[config.mk]
export PLATFORM = ihp-sg13g2
export DESIGN_NAME = text_console_writer
export DESIGN_NICKNAME = d
export VERILOG_FILES = /design/src/rtl/text_console_writer.sv
export SDC_FILE = /design/constraint.sdc
export NUM_CORES = 1
export LEC_CHECK = 0
export BUFFER_PORTS_ARGS = -buffer_cell sg13g2_buf_2
export CAP_MARGIN = 20
export CORE_UTILIZATION = 60
export CTS_CLUSTER_DIAMETER = 150
export DETAILED_ROUTE_END_ITERATION = 8
export HOLD_SLACK_MARGIN = 0.12
export PLACE_DENSITY = 0.88
export SYNTH_ARGS = -nofsm -noshare
export SYNTH_HDL_FRONTEND = slang
export SYNTH_SLANG_ARGS = --single-unit
[constraint.sdc]
create_clock -name clk -period 1.85 [get_ports clk]
set_input_delay 0.0925 -clock clk [delete_from_list [all_inputs] [get_ports clk]]
set_output_delay 0.0925 -clock clk [all_outputs]
set_load 0.005 [all_outputs]
[src/rtl/text_console_writer.sv]
// Character-cell text console writer: turns an ASCII byte stream into video RAM writes and tracks the cursor.
// Optional macro TEXT_CONSOLE_POWERON_CLEAR_EN: clear the whole screen once after reset is released.
module text_console_writer #(
  parameter int COLUMNS = 40,
  parameter int ROWS    = 15,
  parameter int A       = 10,
  parameter int D       = 8
) (
  input  logic         clk,
  input  logic         reset_n,
  input  logic [7:0]   char_in,
  input  logic         char_valid,
  output logic         char_ready,
  output logic         we,
  output logic [A-1:0] waddr,
  output logic [D-1:0] wdata,
  output logic [5:0]   cursor_col,
  output logic [4:0]   cursor_row,
  output logic         busy
);

  typedef enum logic [1:0] {IDLE, WRITE, CLRROW, CLRALL} state_t;

  state_t       state_q, state_nxt;
  logic [5:0]   col_q, col_nxt;
  logic [4:0]   row_q, row_nxt;
  logic [A-1:0] waddr_q, waddr_nxt;
  logic [D-1:0] wdata_q, wdata_nxt;
  logic [15:0]  cnt_q, cnt_nxt;
  logic [15:0]  cnt_last;
  logic         prime_q, prime_nxt;
  logic         pend_q;

  // Full-width cell address, truncated only at the end.
  function automatic logic [A-1:0] cell_addr(input int r, input int c);
    int full;
    full = r * COLUMNS + c;
    return full[A-1:0];
  endfunction

  function automatic logic [4:0] next_row(input logic [4:0] r);
    return (r == 5'(ROWS - 1)) ? 5'd0 : r + 5'd1;
  endfunction

`ifdef TEXT_CONSOLE_POWERON_CLEAR_EN
  always_ff @(posedge clk or negedge reset_n) begin
    if (!reset_n) pend_q <= 1'b1;
    else          pend_q <= 1'b0;
  end
`else
  assign pend_q = 1'b0;
`endif

  always_ff @(posedge clk or negedge reset_n) begin
    if (!reset_n) begin
      state_q <= IDLE;
      col_q   <= '0;
      row_q   <= '0;
      waddr_q <= '0;
      wdata_q <= '0;
      cnt_q   <= '0;
      prime_q <= 1'b0;
    end else begin
      state_q <= state_nxt;
      col_q   <= col_nxt;
      row_q   <= row_nxt;
      waddr_q <= waddr_nxt;
      wdata_q <= wdata_nxt;
      cnt_q   <= cnt_nxt;
      prime_q <= prime_nxt;
    end
  end

  // A clear entered from IDLE spends one priming cycle (we=0) loading its base address.
  always_comb begin
    state_nxt = state_q;
    col_nxt   = col_q;
    row_nxt   = row_q;
    waddr_nxt = waddr_q;
    wdata_nxt = wdata_q;
    cnt_nxt   = cnt_q;
    prime_nxt = prime_q;
    cnt_last  = (state_q == CLRROW) ? 16'(COLUMNS - 1) : 16'(COLUMNS * ROWS - 1);
    case (state_q)
      IDLE: begin
        if (pend_q) begin
          state_nxt = CLRALL;
          prime_nxt = 1'b1;
        end else if (char_valid) begin
          if (char_in >= 8'h20 && char_in <= 8'h7E) begin
            state_nxt = WRITE;
            waddr_nxt = cell_addr(int'(row_q), int'(col_q));
            wdata_nxt = D'(char_in);
          end else begin
            case (char_in)
              8'h0D: col_nxt = '0;
              8'h08: if (col_q != 6'd0) col_nxt = col_q - 6'd1;
              8'h0A: begin
                row_nxt   = next_row(row_q);
                state_nxt = CLRROW;
                prime_nxt = 1'b1;
              end
              8'h0C: begin
                state_nxt = CLRALL;
                prime_nxt = 1'b1;
              end
              default: ;
            endcase
          end
        end
      end
      WRITE: begin
        if (col_q == 6'(COLUMNS - 1)) begin
          col_nxt   = '0;
          row_nxt   = next_row(row_q);
          state_nxt = CLRROW;
          prime_nxt = 1'b0;
          waddr_nxt = cell_addr(int'(next_row(row_q)), 0);
          wdata_nxt = D'(8'h20);
          cnt_nxt   = '0;
        end else begin
          col_nxt   = col_q + 6'd1;
          state_nxt = IDLE;
        end
      end
      CLRROW, CLRALL: begin
        if (prime_q) begin
          prime_nxt = 1'b0;
          cnt_nxt   = '0;
          wdata_nxt = D'(8'h20);
          waddr_nxt = (state_q == CLRROW) ? cell_addr(int'(row_q), 0) : '0;
        end else if (cnt_q == cnt_last) begin
          state_nxt = IDLE;
          if (state_q == CLRALL) begin
            col_nxt = '0;
            row_nxt = '0;
          end
        end else begin
          cnt_nxt   = cnt_q + 16'd1;
          waddr_nxt = waddr_q + A'(1);
        end
      end
      default: state_nxt = IDLE;
    endcase
  end

  assign we         = (state_q == WRITE) ||
                      (((state_q == CLRROW) || (state_q == CLRALL)) && !prime_q);
  assign waddr      = waddr_q;
  assign wdata      = wdata_q;
  assign cursor_col = col_q;
  assign cursor_row = row_q;
  assign busy       = (state_q != IDLE);
  assign char_ready = reset_n && (state_q == IDLE) && !pend_q;

endmodule

==> results of run 1 <==
==> cells in the final DEF (no fill, tap or decap) <==
cell,count
o21ai_1,82
buf_1,54
nand2_1,52
dfrbpq_1,48
buf_2,45
nor2_1,43
a21oi_1,34
and2_1,23
nand3_1,20
nand2b_1,17
inv_1,17
a22oi_1,15
a21o_1,14
nor3_1,11
xnor2_1,11
nor2b_1,9
buf_4,9
a221oi_1,8
dlygate4sd3_1,8
nand4_1,7
or2_1,7
mux2_1,7
and3_1,6
nor2_2,5
or4_1,4
nor4_1,4
nand3b_1,4
nor4_2,2
and4_1,2
xor2_1,2
or3_1,2
inv_4,1
nor2b_2,1
a21o_2,1
inv_2,1
nand2b_2,1
nand2_2,1
nor3_2,1
mux4_1,1
==> repair_timing <==
action,CTS,global route
hold buffers,8,0
hold endpoints to repair,14,0
endpoints found under the setup margin,0,9
gates resized for setup,0,1
setup buffers,0,3
==> routing by layer <==
layer   vias up  global-route usage, %
Metal5        -                      0
Metal4        0                  0.208
Metal3      221                   14.1
Metal2     1816                   26.8
Metal1     1949                      -
==> worst reg2reg max path: cells and delay by family, from the launching register on <==
kind / cells / stage delay (ns)
AOI/OAI and AO/OA: 2 / 0.27
buffers and inverters: 3 / 0.57
DFF: 1 / 0.24
and+or+nand+nor: 2 / 0.46
==> logic make-up (layout without fill, tap and decap cells) <==
group,Yosys count,after routing
muxes,8,8
xor gates and xnor gates,13,13
and+or+nand+nor,222,222
DFF,48,48
buffers and inverters,70,135
AOI/OAI and AO/OA,154,154
==> path summary, 6_finish.rpt <==
kind,startpoint,to,slack [ns],depth (start not counted)
min in group asynchronous,reset_n,wdata[3],0.45,2
hold / removal,char_in[7],state_q[1],0.16,4
hold reg to reg,wdata[7],wdata[7],0.27,1
setup reg to reg,state_q[1],wdata[2],0.17,7
setup / recovery,char_in[4],cursor_row[2],0.13,10
max in group asynchronous,reset_n,waddr[0],0.88,4
==> flip-flops by register name (all words and copies together), names as in the netlist <==
register    cells
cnt_q          16
waddr          10
wdata           8
cursor_col      6
cursor_row      5
state_q         2
prime_q         1
==> metrics by stage <==
step / instance area [um^2] / setup WS, ns / util [%]
2_1_floorplan: 6910 / 0.496 / -
3_3_place_gp: 7110 / 0.200 / 63.0
5_1_grt: 7390 / 0.0354 / 65.5
4_1_cts: 7370 / 0.149 / 65.3
3_5_place_dp: 7110 / 0.174 / 63.0
6_report: 7390 / 0.127 / 65.5
==> area by class of cell <==
type / count / area [um^2]
fillers: 598 / 3890
repair buffers: 107 / 931
inverters: 19 / 111
flip-flops and latches: 48 / 2350
clock buffers: 9 / 131
multi-input cells: 397 / 3870
==> power breakdown <==
part / total (W) / switching [W] / internal [W]
Sequential: 0.00136 / 0.000000308 / 0.00136
Clock: 0.000406 / 0.000227 / 0.000179
Combinational: 0.0000536 / 0.0000296 / 0.0000239
==> results_dict.tcl, run 1 <==
set metrics [dict create \
    cp.arrival_ns 1.84 \
    globalRouteOverflowTotal 0 \
    crit_type "input pin to flip-flop" \
    grt_antenna_before_repair 0 \
    cts_buffers 9 \
    placedCellCount 560 \
    slew_violations 0 \
    yosysUniqueCellTypes 40 \
    max_slew_margin_pct 85.7 \
    crit_family "simple AND/OR/NAND/NOR gates" \
    worst_pin_slew_ns 0.358 \
    clk_path_buf_depth 2 \
    tns_ns 0 \
    cp_cell_sequence "dlygate4sd3_1 > buf_2 > or4_1 > or3_1 > nor3_1 > o21ai_1 > nor3_2 > buf_1 > a22oi_1 > o21ai_1" \
    status "finished, final reports clean" \
    num_tap_cells 0 \
    synth_cells 515 \
    portBuffers 42 \
    clock_latency_ns 0.23 \
    end_kind "flip-flop" \
    hpwl_um 11100 \
    syn_nets 526 \
    numClockSinks 48 \
    leakage_nw 276 \
    cpMaxStageDelayCell "dlygate4sd3_1" \
    drc 0 \
    synth_comb_area_leader "simple AND/OR/NAND/NOR gates" \
    routed_wl_um 14300 \
    antenna_left 0 \
    synthToLayoutAreaGrowth_pct 7.01 \
    power.density_nw_per_um2 247 \
    dr_total_vias 3986 \
    die_width_um 142 \
    diodes 0 \
    post-route-period-util_pct 93.1 \
    top_layer "Metal4" \
    post-route-min-period_ns 1.72 \
    drv_fanout 0 \
    fin_skew_ns 0.0126 \
    avgSynthCellArea_um2 13.4 \
    drv_cap 0 \
    cp-start-kind "input pin" \
    hp-class "input pin to flip-flop" \
    die_area_um2 20200 \
    synth-xor-area-share_pct 2.73 \
    clk_pin_slew_ns 0.06 \
    grt_start_max_net_pins 9 \
    ys_seq_area_share_pct 34.0 \
    cts-htree-levels 3 \
    drive_gt1_share_pct 11.7 \
    die_h_um 142 \
    cp_max_fo 6 \
    ys_warn_count 1 \
    path_common_cell "o21ai_1" \
    grt_first_pass_wirelength_um 23200 \
    wl_metal4_um 1180 \
    cp_data_required_time_ns 1.96 \
    slowest_delay_ns 0.36 \
    synth_simple_gate_area_share_pct 28.8 \
    initial_core_util_pct 61.2 \
    grt.total_usage_pct 9.87 \
    yosys-top-cells-count "o21ai_1, nand2_1, dfrbpq_1, nor2_1, a21oi_1" \
    synth_area_leader_cell "dfrbpq_1" \
    holdWs_ns 0.161 \
    crit_buf_inv 3 \
    syn_area_um2 6910 \
    rsz0062_at_grt "no" \
    first_global_vias 3707 \
    wl_metal3_um 6020 \
    synth.area.top_cells "dfrbpq_1, o21ai_1, nand2_1" \
    drt_iter0_drc 368 \
    finalSetupViolations 0 \
    synth_top_area_share_pct 34.0 \
    synth.most_common_cell "o21ai_1" \
    synth_compound_area_share_pct 22.1 \
    gp_congestion 0.535 \
    wl_metal2_um 7090 \
    firstDrtPassIters 4 \
    synth_seq_cells 48 \
    rows 28 \
    via_per_inst 6.87 \
    root_buffer "buf_4" \
    max_freq_ghz 0.580 \
    nNetsFinal 593 \
    finalPower_w 0.00182 \
    ir_drop_mv 3.51 \
    hold_violations 0 \
    cts_tree "done" \
    core_region_area_um2 11300 \
    synth_flop_cell "dfrbpq_1" \
    ioPinCount 43 \
    muxShareOfSynthArea_pct 2.39 \
    wl_per_cell_um 24.6 \
    final_cells 580 \
]
(Power assumes the default switching activity.)
==> run 2, diff against run 1 <==
clock period = 2.15 ns   (was 1.85 ns; I/O delays follow)
==> run 2 against run 1 <==
Worst hold slack improved by 0.010 ns. Cell count shrank 1.9%. Critical path depth shrank 1. Combinational power shrank 17%. Worst setup slack better by 0.20 ns. Clock-buffer cell count did not move. Core utilization shrank 0.79 points. Non-clock buffer count fell by 11. Largest power group unchanged.
==> results_dict.tcl, run 2 (synthesis gave the netlist of run 1 again) <==
set metrics [dict create \
    drt_iter0_drc 429 \
    ir_drop_mv 2.14 \
    rows 28 \
    r2r_start "state_q[1]" \
    wl_metal2_um 7040 \
    cts_resized 0 \
    max_freq_ghz 0.547 \
    globalRouteOverflowTotal 0 \
    cp_cell_sequence "buf_1 > nand2b_1 > or2_1 > nor2_1 > a21oi_1 > buf_1 > buf_1 > o21ai_1 > o21ai_1" \
    worst_pin_slew_ns 0.399 \
    tns_ns 0 \
    grt_first_pass_wirelength_um 22900 \
    cts_tree "done" \
    final_cell_mix "o21ai_1, nand2_1, dfrbpq_1" \
    core_region_area_um2 11300 \
    cp.arrival_ns 1.92 \
    top_register "cnt_q" \
    slew_violations 0 \
    nNetsFinal 582 \
    root_buffer "buf_4" \
    die_h_um 142 \
    numClockSinks 48 \
    hold_violations 0 \
    firstDrtPassIters 5 \
    cts_buffers 9 \
    ioPinCount 43 \
    post-route-min-period_ns 1.83 \
    drc 0 \
    startpoint "state_q[1]" \
    grt_start_max_net_pins 9 \
    first_global_vias 3732 \
    slowest_delay_ns 0.32 \
    hold_start "char_in[5]" \
    cts-htree-levels 3 \
    grt.total_usage_pct 9.76 \
    crit_family "buffers and inverters" \
    portBuffers 42 \
    antenna_left 0 \
    drive_gt1_share_pct 11.2 \
    nFillCells 584 \
    synthToLayoutAreaGrowth_pct 5.73 \
    via_per_inst 6.90 \
    die_width_um 142 \
    wl_metal3_um 5930 \
    cp-start-kind "flip-flop" \
    crit_type "flip-flop to flip-flop" \
    wl_metal4_um 998 \
    status "finished, final reports clean" \
    fin_skew_ns 0.00730 \
    die_area_um2 20200 \
    routed_wl_um 14000 \
    place_ws_ns 0.359 \
    cp_max_fo 8 \
    post-route-period-util_pct 85.0 \
    cp_data_required_time_ns 2.25 \
    hpwl_um 10800 \
    layout_commonest_cell "o21ai_1" \
    finalSetupViolations 0 \
    drv_fanout 0 \
    gp_congestion 0.524 \
    num_tap_cells 0 \
    rsz0062_at_grt "no" \
    leakage_nw 285 \
    fin_ws_ns 0.323 \
    wl_per_cell_um 24.6 \
    diodes 0 \
    largest_reg_flops 16 \
    initial_core_util_pct 61.2 \
    hp-class "input pin to flip-flop" \
    crit_buf_inv 3 \
    clk_pin_slew_ns 0.05 \
    clock_latency_ns 0.23 \
    end_kind "flip-flop" \
    cpMaxStageDelayCell "a21oi_1" \
    grt_antenna_before_repair 0 \
    drv_cap 0 \
    power.density_nw_per_um2 215 \
    clk_path_buf_depth 2 \
    max_slew_margin_pct 84.1 \
    path_common_cell "buf_1" \
    dr_total_vias 3924 \
]
[run 2: what timing repair did]
action | CTS | global route
hold endpoints to repair | 9 | 0
setup buffers | 0 | 0
hold buffers | 8 | 0
[run 2: metal layers]
metal,vias to the layer above,part of all wire [%],track usage (%)
Metal5,-,0.021,0
Metal4,2,7.1,0.439
Metal3,195,42,14.3
Metal2,1798,50,25.7
Metal1,1929,-,-
[run 2: area by class of cell]
cell class / instances / area (um^2) / area share (%)
multi-input cells: 397 / 3860 / 52.9
flip-flops and latches: 48 / 2350 / 32.2
repair buffers: 96 / 846 / 11.6
clock buffers: 9 / 131 / 1.79
inverters: 19 / 111 / 1.52
[run 2: stage by stage]
| step | utilization (%) | cell area (um^2) | total power (W) | hold WS [ns] | cells |
|---|---|---|---|---|---|
| 6_report | 64.8 | 7300 | 0.00157 | 0.171 | 569 |
| 2_1_floorplan | - | 6910 | 0.00120 | 0.205 | 515 |
| 5_1_grt | 64.8 | 7300 | 0.00161 | 0.164 | 569 |
| 3_3_place_gp | 62.4 | 7040 | 0.00122 | 0.267 | 552 |
| 3_5_place_dp | 62.4 | 7040 | 0.00122 | 0.270 | 552 |
| 4_1_cts | 64.8 | 7300 | 0.00157 | 0.156 | 569 |
[run 2: worst paths after layout]
kind,end,depth (start not counted),slack [ns]
worst min-delay path,wdata[5],4,0.17
max in group asynchronous,cursor_row[1],5,1.00
worst max-delay path,cnt_q[9],9,0.32
min in group asynchronous,waddr[1],2,0.43
worst max register to register,cnt_q[9],9,0.32
worst min register to register,wdata[7],1,0.28
[run 2: power breakdown]
group          internal (W)  switching [W]
Combinational     0.0000197      0.0000246
Clock              0.000154       0.000195
Sequential          0.00117    0.000000263
[run 2: worst min-delay path, stage by stage]
cell	delay, ns
buf_2	0.07
inv_1	0.04
a21oi_1	0.07
a21o_1	0.08
==> run 3, diff against run 2 <==
clock period = 1.8 ns   (was 2.15 ns; I/O delays follow)
==> run 3 against run 2 <==
Critical path depth grew 1. Cell count grew 1.1%. Highest routed layer unchanged. Wire length grew 2.0%.
==> results_dict.tcl, run 3 (synthesis gave the netlist of run 1 again) <==
set metrics [dict create \
    drt_iter0_drc 408 \
    p_sw_w 0.000262 \
    ioPinCount 43 \
    cp_data_required_time_ns 1.90 \
    post-route-min-period_ns 1.68 \
    root_buffer "buf_4" \
    cts-htree-levels 3 \
    p_int_w 0.00161 \
    cpMaxStageDelayCell "dlygate4sd3_1" \
    leakage_nw 275 \
    placedCellCount 558 \
    r2r_start "cursor_col[0]" \
    pwr-share-comb_pct 2.9 \
    max_slew_margin_pct 85.2 \
    tns_ns 0 \
    cp.arrival_ns 1.78 \
    hold_depth 4 \
    clk_pin_slew_ns 0.04 \
    grt_start_max_net_pins 9 \
    seqCellArea_um2 2350 \
    layout_commonest_cell "o21ai_1" \
    crit_buf_inv 4 \
    pwr-share-seq_pct 74.9 \
    finalSetupViolations 0 \
    rows 28 \
    diodes 0 \
    routed_wl_um 14200 \
    max_freq_ghz 0.595 \
    top_register "cnt_q" \
    slowest_delay_ns 0.36 \
    cp_max_fo 8 \
    endpoint "wdata[3]" \
    first_global_vias 3722 \
    initial_core_util_pct 61.2 \
    die_width_um 142 \
    nNetsFinal 588 \
    wl_per_cell_um 24.8 \
    crit_family "buffers and inverters" \
    die_area_um2 20200 \
    multi_input_area_um2 3860 \
    core_region_area_um2 11300 \
    grt_first_pass_wirelength_um 23400 \
    post-route-period-util_pct 93.4 \
    slew_violations 0 \
    drv_cap 0 \
    cp-start-kind "input pin" \
    drv_fanout 0 \
    r2r_cells 8 \
    fin_skew_ns 0.0154 \
    final_cell_mix "o21ai_1, nand2_1, dfrbpq_1, buf_2, buf_1" \
    hold_violations 0 \
    firstDrtPassIters 4 \
    crit_type "input pin to flip-flop" \
    cts_resized 0 \
    hp-class "input pin to flip-flop" \
    nFillCells 605 \
    cts_buffers 9 \
    via_per_inst 6.89 \
    reg2reg_setup_slack_ns 0.14 \
    ir_drop_mv 3.99 \
    path_common_cell "buf_1" \
    drive_gt1_share_pct 12.3 \
    end_kind "flip-flop" \
    cp_cell_sequence "dlygate4sd3_1 > buf_2 > and3_1 > a221oi_1 > a21o_1 > nand2b_1 > nand3_1 > buf_1 > buf_1 > o21ai_1" \
    status "finished, final reports clean" \
    worst_pin_slew_ns 0.371 \
    power.density_nw_per_um2 254 \
    die_h_um 142 \
    hpwl_um 10900 \
    num_tap_cells 0 \
    timing.rr.end "cnt_q[10]" \
    antenna_left 0 \
    dr_total_vias 3964 \
    grt_antenna_before_repair 0 \
    synthToLayoutAreaGrowth_pct 6.62 \
    clkPwrFrac_pct 22.2 \
    clock_latency_ns 0.24 \
    crit_cells 10 \
    largest_reg_flops 16 \
    clk_path_buf_depth 2 \
    final_cells 575 \
    cts_tree "done" \
    numClockSinks 48 \
    gp_congestion 0.539 \
    globalRouteOverflowTotal 0 \
    drc 0 \
    sw_frac_of_total_pct 14.0 \
    startpoint "char_in[2]" \
    portBuffers 42 \
    rsz0062_at_grt "no" \
    grt.total_usage_pct 9.97 \
]
==> run 3: cell types whose count changed in the layout (fill, tap and decap cells not counted), sizes merged <==
cell  before  now
buf       97  103
==> run 3: worst register-to-register path: stages (launching register included) <==
cell      delay [ns]
dfrbpq_1        0.27
nand3_1         0.23
or2_1           0.19
nor2_1          0.12
a21oi_1         0.08
nor2_1          0.23
buf_2           0.18
nand3_1         0.11
o21ai_1         0.11
==> run 3: power groups by stage <==
stage	sequential, W	clock, W	combinational (W)
floorplan	0.00142	0	0.0000160
global placement	0.00142	0	0.0000421
detailed placement	0.00142	0	0.0000440
CTS	0.00140	0.000422	0.0000545
global route	0.00140	0.000469	0.0000598
finish	0.00140	0.000416	0.0000549
==> run 3: worst min path at each step <==
| stage | start | to | slack, ns |
|---|---|---|---|
| final | char_in[5] | wdata[5] | 0.15 |
| after global placement | wdata[7] | wdata[7] | 0.27 |
| after CTS | char_in[5] | wdata[5] | 0.13 |
| after detailed placement | wdata[7] | wdata[7] | 0.27 |
| after floorplan | reset_n | cnt_q[0] | 0.19 |
| after global routing | char_in[5] | wdata[5] | 0.15 |
==> run 3: what timing repair did <==
item / 4_1_cts / 5_1_grt
hold buffers: 8 / 0
setup endpoints to repair: 0 / 0
setup buffers: 0 / 0
endpoints found under the hold margin: 11 / 0
==> run 3: layout make-up <==
type / count / area share (%)
clock buffers: 9 / 1.77
inverters: 19 / 1.50
multi-input cells: 397 / 52.5
flip-flops and latches: 48 / 31.9
repair buffers: 102 / 12.3
==> run 3: metrics by stage <==
step | total power, W | utilization, % | setup slack, ns | hold slack, ns | cell area (um^2)
finish | 0.00187 | 65.3 | 0.119 | 0.151 | 7360
global route | 0.00193 | 65.3 | 0.0129 | 0.153 | 7360
CTS | 0.00188 | 65.3 | 0.156 | 0.134 | 7360
detailed placement | 0.00147 | 63.0 | 0.177 | 0.274 | 7100
global placement | 0.00146 | 63.0 | 0.309 | 0.266 | 7100
floorplan | 0.00144 | - | 0.446 | 0.187 | 6910
==> run 3: routing by layer <==
metal   wire length (um)  GRT usage (%)  vias up
Metal1                 -              -     1936
Metal2              7230           26.5     1829
Metal3              6100           14.5      197
Metal4               910          0.301        2
Metal5                 5              0        -
